<file path="src/rtl/routing_checker_mp.sv">
// CQ routing checker: decodes the SOP beat of each CQ packet, picks a DSP port, LOCAL or UR, and holds that choice for the whole packet.
// 1-cycle latency through a 2-entry skid buffer. s_axis_cq_tready drops only while the skid slot is full; UR packets are optionally consumed.
module routing_checker_mp #(
    parameter int IF_WIDTH       = 512,
    parameter int CQ_TUSER_WIDTH = 231,
    parameter int TKEEP_WIDTH    = 16,
    parameter int NUM_DSP        = 4,
    parameter int DROP_UR        = 1,
    parameter int SEL_W          = $clog2(NUM_DSP + 2)
) (
    input  logic                      user_clk,
    input  logic                      user_reset,
    input  logic [IF_WIDTH-1:0]       s_axis_cq_tdata,
    input  logic [TKEEP_WIDTH-1:0]    s_axis_cq_tkeep,
    input  logic                      s_axis_cq_tlast,
    input  logic [CQ_TUSER_WIDTH-1:0] s_axis_cq_tuser,
    input  logic                      s_axis_cq_tvalid,
    output logic                      s_axis_cq_tready,
    input  logic                      user_lnk_up,
    input  logic                      bus_num_rdy,
    input  logic [7:0]                pri_bus,
    input  logic [8*NUM_DSP-1:0]      sec_bus,
    input  logic [8*NUM_DSP-1:0]      sub_bus,
    input  logic [NUM_DSP-1:0]        port_en,
    output logic [IF_WIDTH-1:0]       m_axis_cq_tdata,
    output logic [TKEEP_WIDTH-1:0]    m_axis_cq_tkeep,
    output logic                      m_axis_cq_tlast,
    output logic [CQ_TUSER_WIDTH-1:0] m_axis_cq_tuser,
    output logic                      m_axis_cq_tvalid,
    input  logic                      m_axis_cq_tready,
    output logic [SEL_W-1:0]          m_select,
    output logic                      m_unsupported_req,
    output logic                      ur_event,
    output logic [15:0]               ur_count
);

    localparam logic [SEL_W-1:0] SEL_LOCAL = SEL_W'(NUM_DSP);
    localparam logic [SEL_W-1:0] SEL_UR    = SEL_W'(NUM_DSP + 1);

    typedef struct packed {
        logic [IF_WIDTH-1:0]       tdata;
        logic [TKEEP_WIDTH-1:0]    tkeep;
        logic                      tlast;
        logic [CQ_TUSER_WIDTH-1:0] tuser;
        logic [SEL_W-1:0]          sel;
        logic                      ur;
    } beat_t;

    typedef enum logic {IDLE, IN_PKT} state_t;

    state_t           state_q, state_d;
    logic [SEL_W-1:0] pkt_sel_q, pkt_sel_d;
    beat_t            out_q, out_d, skid_q, skid_d;
    logic             out_vld_q, out_vld_d, skid_vld_q, skid_vld_d;
    logic             ur_event_q, ur_event_d;
    logic [15:0]      ur_count_q, ur_count_d;

    logic [3:0]       req_type;
    logic [7:0]       tgt_bus, tgt_devfn;
    logic             is_cfg, dsp_hit, in_acc, push;
    logic [SEL_W-1:0] dsp_idx, sop_sel, cur_sel;
    beat_t            in_beat;

    assign req_type  = s_axis_cq_tdata[78:75];
    assign tgt_bus   = s_axis_cq_tdata[119:112];
    assign tgt_devfn = s_axis_cq_tdata[111:104];
    assign is_cfg    = (req_type[3:2] == 2'b10);

    // Descending scan so the lowest matching port index is the one left standing.
    always_comb begin
        dsp_hit = 1'b0;
        dsp_idx = '0;
        for (int i = NUM_DSP - 1; i >= 0; i--) begin
            if (port_en[i] && (sec_bus[8*i +: 8] <= tgt_bus) && (tgt_bus <= sub_bus[8*i +: 8])) begin
                dsp_hit = 1'b1;
                dsp_idx = SEL_W'(i);
            end
        end
    end

    always_comb begin
        sop_sel = SEL_UR;
        if (!user_lnk_up)               sop_sel = SEL_UR;
        else if (!bus_num_rdy)          sop_sel = SEL_LOCAL;
        else if (!is_cfg)               sop_sel = SEL_LOCAL;
        else if (tgt_bus == pri_bus)    sop_sel = (tgt_devfn == 8'd0) ? SEL_LOCAL : SEL_UR;
        else if (dsp_hit)               sop_sel = dsp_idx;
        else                            sop_sel = SEL_UR;
    end

    assign s_axis_cq_tready = ~skid_vld_q & ~user_reset;
    assign in_acc  = s_axis_cq_tvalid & s_axis_cq_tready;
    assign cur_sel = (state_q == IDLE) ? sop_sel : pkt_sel_q;
    assign push    = in_acc & ~((DROP_UR != 0) && (cur_sel == SEL_UR));

    always_comb begin
        in_beat.tdata = s_axis_cq_tdata;
        in_beat.tkeep = s_axis_cq_tkeep;
        in_beat.tlast = s_axis_cq_tlast;
        in_beat.tuser = s_axis_cq_tuser;
        in_beat.sel   = cur_sel;
        in_beat.ur    = (cur_sel == SEL_UR);
    end

    always_comb begin
        state_d    = state_q;
        pkt_sel_d  = pkt_sel_q;
        out_d      = out_q;
        out_vld_d  = out_vld_q;
        skid_d     = skid_q;
        skid_vld_d = skid_vld_q;
        ur_event_d = 1'b0;
        ur_count_d = ur_count_q;

        if (in_acc) begin
            if (state_q == IDLE) begin
                if (!s_axis_cq_tlast) begin
                    state_d   = IN_PKT;
                    pkt_sel_d = sop_sel;
                end
            end else if (s_axis_cq_tlast) begin
                state_d = IDLE;
            end
            if (s_axis_cq_tlast && (cur_sel == SEL_UR)) begin
                ur_event_d = 1'b1;
                if (ur_count_q != 16'hFFFF) ur_count_d = ur_count_q + 16'd1;
            end
        end

        // Skid slot refills the output first; tready is low while it is full, so no push collides.
        if (!out_vld_q || m_axis_cq_tready) begin
            if (skid_vld_q) begin
                out_d      = skid_q;
                out_vld_d  = 1'b1;
                skid_vld_d = 1'b0;
            end else begin
                out_d     = push ? in_beat : out_q;
                out_vld_d = push;
            end
        end else if (push) begin
            skid_d     = in_beat;
            skid_vld_d = 1'b1;
        end
    end

    always_ff @(posedge user_clk) begin
        if (user_reset) begin
            state_q    <= IDLE;
            pkt_sel_q  <= '0;
            out_q      <= '0;
            out_vld_q  <= 1'b0;
            skid_q     <= '0;
            skid_vld_q <= 1'b0;
            ur_event_q <= 1'b0;
            ur_count_q <= '0;
        end else begin
            state_q    <= state_d;
            pkt_sel_q  <= pkt_sel_d;
            out_q      <= out_d;
            out_vld_q  <= out_vld_d;
            skid_q     <= skid_d;
            skid_vld_q <= skid_vld_d;
            ur_event_q <= ur_event_d;
            ur_count_q <= ur_count_d;
        end
    end

    assign m_axis_cq_tdata   = out_q.tdata;
    assign m_axis_cq_tkeep   = out_q.tkeep;
    assign m_axis_cq_tlast   = out_q.tlast;
    assign m_axis_cq_tuser   = out_q.tuser;
    assign m_axis_cq_tvalid  = out_vld_q;
    assign m_select          = out_q.sel;
    assign m_unsupported_req = out_q.ur;
    assign ur_event          = ur_event_q;
    assign ur_count          = ur_count_q;

endmodule

</file>
<file path="config.mk">
export PLATFORM = ihp-sg13g2
export DESIGN_NAME = routing_checker_mp
export DESIGN_NICKNAME = d
export VERILOG_FILES = /design/src/rtl/routing_checker_mp.sv
export SDC_FILE = /design/constraint.sdc
export NUM_CORES = 2
export LEC_CHECK = 0
export BUFFER_PORTS_ARGS = -buffer_cell sg13g2_buf_2
export CAP_MARGIN = 25
export CORE_ASPECT_RATIO = 0.75
export CORE_MARGIN = 22
export CORE_UTILIZATION = 40
export DETAILED_ROUTE_END_ITERATION = 10
export PLACE_DENSITY = 0.67
export RECOVER_POWER = 100
export SKIP_LAST_GASP = 1
export SLEW_MARGIN = 10
export SYNTH_ARGS = -nofsm -noshare
export SYNTH_HDL_FRONTEND = slang
export SYNTH_SLANG_ARGS = --single-unit
</file>
<file path="constraint.sdc">
create_clock -name user_clk -period 6 [get_ports user_clk]
set_input_delay 0.3 -clock user_clk [delete_from_list [all_inputs] [get_ports user_clk]]
set_output_delay 0.3 -clock user_clk [all_outputs]
set_load 0.02 [all_outputs]
</file>
### Word-level counts from Yosys, hierarchy flattened

Cells that the tools add are included.

| storage, ports and cells | value |
|---|---|
| output and inout bits | 783 |
| bits in writable memories | 0 |
| memories | 0 |
| word-level logic and storage cells | 80 |
| bits in latches | 0 |
| memory bits (read-only) | 0 |
| flip-flop bits (word level) | 1551 |

| cells by class | value |
|---|---|
| multiply operators | 0 |
| divide/modulo/power cells | 0 |
| add/sub/neg operators | 1 |
| magnitude comparators | 8 |
| equality and inequality tests | 4 |
| multiplexer cells | 20 |
| shifts and indexed selects | 0 |
| reduce and logical (&&, ||, !) cells | 19 |
| bitwise logic cells | 10 |

Operators with widths:

| operator | number |
|---|---|
| $mux 764 | 2 |
| $le 8x8->1 | 8 |
| $mux 3 | 9 |
| $add 16x1->16 const B | 1 |
| $ne 16x16->1 const B | 1 |
| $logic_and 1x1->1 | 9 |
| $eq 8x8->1 | 1 |
| $logic_not 8->1 | 1 |
| $mux 1 | 8 |
| $not 1->1 | 7 |
| $reduce_and 3->1 | 2 |
| $reduce_and 2->1 | 2 |
| $reduce_or 2->1 | 2 |
| $and 1x1->1 | 3 |
| $eq 3x3->1 const B | 1 |
| $eq 2x2->1 const B | 1 |
| $mux 2 | 1 |
| $reduce_bool 2->1 | 1 |
| $logic_not 1->1 | 1 |
| $logic_or 1x1->1 | 1 |

### Longest topological paths before layout

| depth | value |
|---|---|
| depth after elaboration | 18 |
| mapped depth | 19 |
| gate-level depth less buffers | 10 |

### Worst setup path before layout

OpenSTA, ideal clock, no wires.

| timing path | value |
|---|---|
| kind | input -> register |
| from | in s_axis_cq_tdata[115] |
| to | reg ur_count_q[9] (netlist: ur_count[9]) |
| path buffers | 6 |
| data required time | 5.878 ns |
| stages on the path | 16 |
| slack | 3.830 ns |
| data arrival time | 2.048 ns |
| cell sequence | buf_8 xnor2_1 nand3_1 or4_1 a21o_1 a21o_1 a221oi_1 buf_2 nor2_1 buf_4 or2_1 buf_8 buf_16 buf_16 nor4_2 mux2_1 |

| between the ends | value |
|---|---|
| longest elaborated chain between the ends | 16 |

RTL lines:

| what | RTL line | RTL |
|---|---|---|
| from (decl) | 13 | `input logic [IF_WIDTH-1:0] s_axis_cq_tdata,` |
| $le 8x8->1 | 74 | `if (port_en[i] && (sec_bus[8*i +: 8] <= tgt_bus) && (tgt_bus <= sub_bus[8*i +: 8])) begin` |
| $logic_and 1x1->1 (2 in a row) | 74 |  |
| $mux 2 or $mux 1 (tied branches) | 74 |  |
| $mux 3 or $mux 1 (tied branches) (3 in a row) | 74 |  |
| $mux 3 | 87 | `else if (dsp_hit) sop_sel = dsp_idx;` |
| $mux 3 * | 86 | `else if (tgt_bus == pri_bus) sop_sel = (tgt_devfn == 8'd0) ? SEL_LOCAL : SEL_UR;` |
| $mux 3 * | 85 | `else if (!is_cfg) sop_sel = SEL_LOCAL;` |
| $mux 3 * | 84 | `else if (!bus_num_rdy) sop_sel = SEL_LOCAL;` |
| $mux 3 * | 83 | `if (!user_lnk_up) sop_sel = SEL_UR;` |
| $mux 3 * | 93 | `assign cur_sel = (state_q == IDLE) ? sop_sel : pkt_sel_q;` |
| $eq 3x3->1 * | 124 | `if (s_axis_cq_tlast && (cur_sel == SEL_UR)) begin` |
| $logic_and 1x1->1 * | 124 |  |
| $reduce_and 3->1 (no line) * | -- |  |
| to (signal assigned) | 164 | `ur_count_q <= ur_count_d;` |
| to (decl) | 56 | `logic [15:0] ur_count_q, ur_count_d;` |

Mark *: on every way between the ends. The rest lies on a longest branch, timed or not.
A chain may end at the register's enable or synchronous reset.

### Worst setup path in the final report

| timing path | value |
|---|---|
| from | in s_axis_cq_tdata[112] |
| to | reg skid_q[721] (netlist bit) |

| between the ends | value |
|---|---|
| longest elaborated chain between the ends | 17 |

RTL lines:

| what | RTL line | RTL |
|---|---|---|
| $le 8x8->1 | 74 |  |
| $logic_and 1x1->1 (2 in a row) | 74 |  |
| $mux 2 or $mux 1 (tied branches) | 74 |  |
| $mux 3 or $mux 1 (tied branches) (3 in a row) | 74 |  |
| $mux 3 | 87 |  |
| $mux 3 * | 86 |  |
| $mux 3 * | 85 |  |
| $mux 3 * | 84 |  |
| $mux 3 * | 83 |  |
| $mux 3 * | 93 |  |
| $eq 3x3->1 * | 94 | `assign push = in_acc & ~((DROP_UR != 0) && (cur_sel == SEL_UR));` |
| $not 1->1 * | 94 |  |
| $and 1x1->1 * | 94 |  |
| $reduce_and 2->1 (no line) * | -- |  |
| to (signal assigned) | 161 | `skid_q <= skid_d;` |
| to (decl) | 53 | `beat_t out_q, out_d, skid_q, skid_d;` |

Marked as above.

==> flow_summary.ini <==
[status]
status = finished, violations left
violations = fanout limit

[sta]
fanout_violations = 1
fin_ws_ns = 1.58
rsz0062_at_grt = no
finalCriticalPeriod_ns = 4.42
fin_worst_skew_ns = 0.0204
slew_viol_final = 0
slew_headroom_pct = 43.4
setup_viol = 0
hold_violations = 0
timing.fmax_mhz = 226
setup-tns-final_ns = 0
worst_pin_slew_ns = 1.42
period_share_pct = 73.7

[worst_hold_path]
hold_class = input port to register
whs_endpoint = m_axis_cq_tdata[379]
hp-start = s_axis_cq_tdata[379]
hold_path_depth = 4

[power_and_ir_drop]
switchingPower_mw = 6.03
netSwitchingFraction_pct = 21.1
clockPowerShare_pct = 32.6
leakage_nw = 12600
p_seq_share_pct = 54.3
power.density_nw_per_um2 = 146
max-vdd-ir-drop_mv = 3.72
p_comb_share_pct = 13.1
p_int_mw = 22.6

[worst_setup_path]
path_max_fanout = 8
r2r_cells = 14
cpMostUsedCell = buf_1
rrSetupSlack_ns = 2.40
critPathArrivalTime_ns = 4.76
r2r_end = m_axis_cq_tuser[4]
critPathKind = input port to register
cp-end-kind = register
cp-start-kind = input port
timing.rr.start = skid_vld_q
cp_slowest_cell = buf_1
cp.required_ns = 6.33
max_stage_delay_ns = 0.44
crit_chain = dlygate4sd3_1, buf_2, buf_1, buf_1, xnor2_1, nand3_1, or4_1, a21o_1, a21o_1, a221oi_1, nor3_1, nor2_1, buf_1, buf_1, buf_1, buf_1, buf_1, buf_1, mux2_1, and2_1

[clock_network]
htreeDepth = 5
clock-sinks = 1551
clk_pin_slew_worst_paths_ns = 0.03
clkLatencyLatePin_ns = 0.45
cts-root-buf = buf_16
cts_tree = built
clock_path_buffers = 4
numCtsBuffers = 244

[finish]
fin_area_um2 = 196000
multi_input_comb_area_um2 = 64400
fillCellCount = 20500
nets = 13300
mostFrequentLayoutCell = buf_1
final_layout_size_suffix_gt1_share_pct = 8.95
area_growth_pct = 29.1
register_area_um2 = 76000
final_cell_mix = 1802 x buf_1, 1551 x dfrbpq_1, 1551 x tiehi

[drt]
vias_per_cell = 6.09
drt_pass1_iterations = 5
vias = 75900
metal3_length_um = 219000
metal4WireLength_um = 32300
drc = 0
drt_iter0_drc = 5409
drtAntennaViolNets = 0
wirelength_um = 478000
wl_metal2_um = 223000
routedWlPerCell_um = 38.3

[grt]
grt_remaining_overflow = 0
grt_pass1_vias = 77500
grt_start_max_net_pins = 17
antenna_found_initial = 48
grt.total_usage_pct = 13.5
grt_pass1_wl_um = 671000

[floorplan]
core_area_um2 = 376000
die_area_um2 = 436000
fp.dieW_um = 755
die_h_um = 578
start_util_pct = 40.4
num_rows = 140
ios = 1625
taps = 0

[placed_design]
gp_congestion = 0.625
hpwl_um = 386000
portBuffers = 1624
dpl_worst_slack_ns = 1.73
place_area_um2 = 174000

[flow_run]
maxCapViolCount = 0

[yosys]
synth_area_um2 = 152000
ys_types = 38
synth_ff_type = dfrbpq_1
syn_avg_cell_area_um2 = 18.9
ys_ff_latch = 1551
syn_inst = 8029
yosys_warnings = 1
yosysSeqAreaShare_pct = 50.1
power by group through the flow:
stage	Clock, mW	Sequential [mW]	Combinational [mW]
2_1_floorplan	0	15.8	1.93
3_3_place_gp	0	15.6	3.45
3_5_place_dp	0	15.6	3.51
4_1_cts	9.31	15.5	3.84
5_1_grt	9.69	15.6	4.02
6_report	9.31	15.5	3.75
synth_stat cells, types with 5 or more instances:
cell	instances	area share [%]
nor2b_1	33	0.20
nor2_1	39	0.19
nand3_1	14	0.084
and3_1	8	0.067
nor4_2	5	0.072
a21o_1	7	0.059
nand2b_1	53	0.32
a221oi_1	13	0.12
mux2_1	1534	18
nand3b_1	6	0.050
inv_1	24	0.086
buf_1	558	2.7
nor4_1	8	0.057
buf_2	12	0.072
a21oi_1	24	0.14
buf_8	84	1.3
a22oi_1	769	5.5
xnor2_1	15	0.14
o21ai_1	799	4.8
xor2_1	9	0.086
nand2_1	1534	7.3
buf_16	110	3.3
and2_1	765	4.6
dfrbpq_1	1551	50
nor3_2	6	0.065
nand4_1	11	0.079
nor3_1	14	0.084
per-stage QoR:
step                      std cells  util, %  total power, mW  hold slack, ns
final                         12500     52.1             28.6           0.152
after global placement        11500     46.3             19.1           0.272
after detailed placement      11500     46.3             19.1           0.272
after global routing          12500     52.1             29.3          0.0118
after floorplan                9579        -             17.7           0.260
after CTS                     12400     52.5             28.7        0.000373
how the worst max path moves through the flow:
stage	slack [ns]	start	cells after the start	endpoint
final	1.58	s_axis_cq_tdata[112]	20	skid_q[721]
after global routing	1.25	s_axis_cq_tdata[112]	20	skid_q[721]
after CTS	2.06	s_axis_cq_tdata[112]	18	m_axis_cq_tuser[225]
after detailed placement	1.73	s_axis_cq_tdata[114]	18	m_axis_cq_tuser[225]
after global placement	1.84	s_axis_cq_tdata[114]	18	m_axis_cq_tuser[166]
after floorplan	3.83	s_axis_cq_tdata[115]	16	ur_count[9]
layout make-up:
class                           count  area share, %
Timing Repair Buffer             3386           16.7
Sequential cell                  1551           38.8
Inverter                           28         0.0833
Antenna cell                       26         0.0722
Clock inverter                      3        0.00833
Tie cell                         1551           5.74
Multi-Input combinational cell   5681           32.9
Clock buffer                      248           5.74
worst max-delay path, delay by kind of cell:
family / cells / cell delay [ns]
AOI/OAI and AO/OA: 3 / 0.53
xor gates and xnor gates: 1 / 0.13
buffers and inverters: 10 / 2.66
muxes: 1 / 0.22
and+or+nand+nor: 5 / 0.91
flip-flops by register name, summed over array words and instances (netlist names):
signal	cells
m_unsupported_req	1
m_select	3
ur_event	1
skid_vld_q	1
pkt_sel_q	3
m_axis_cq_tdata	512
skid_q	764
ur_count	16
state_q	1
m_axis_cq_tvalid	1
m_axis_cq_tkeep	16
m_axis_cq_tlast	1
m_axis_cq_tuser	231
per-layer routing:
layer,GRT usage [%],up-vias,part of all wire (%)
Metal5,0.346,-,0.73
Metal3,22.4,3255,46
Metal2,30.1,36100,47
Metal4,1.87,139,6.7
Metal1,-,36500,-
logic make-up after synthesis:
logic type                synth area share (%)
muxes                                     18.3
xor gates and xnor gates                 0.230
and+or+nand+nor                           13.3
buffers and inverters                     7.48
DFF                                       50.1
other                                  0.00478
AOI/OAI and AO/OA                         10.6
what timing repair did:
action,CTS,global route
gates resized for setup,0,0
hold endpoints to repair,1377,1
hold buffers,730,1
setup buffers,0,0
(Power assumes the default switching activity.)
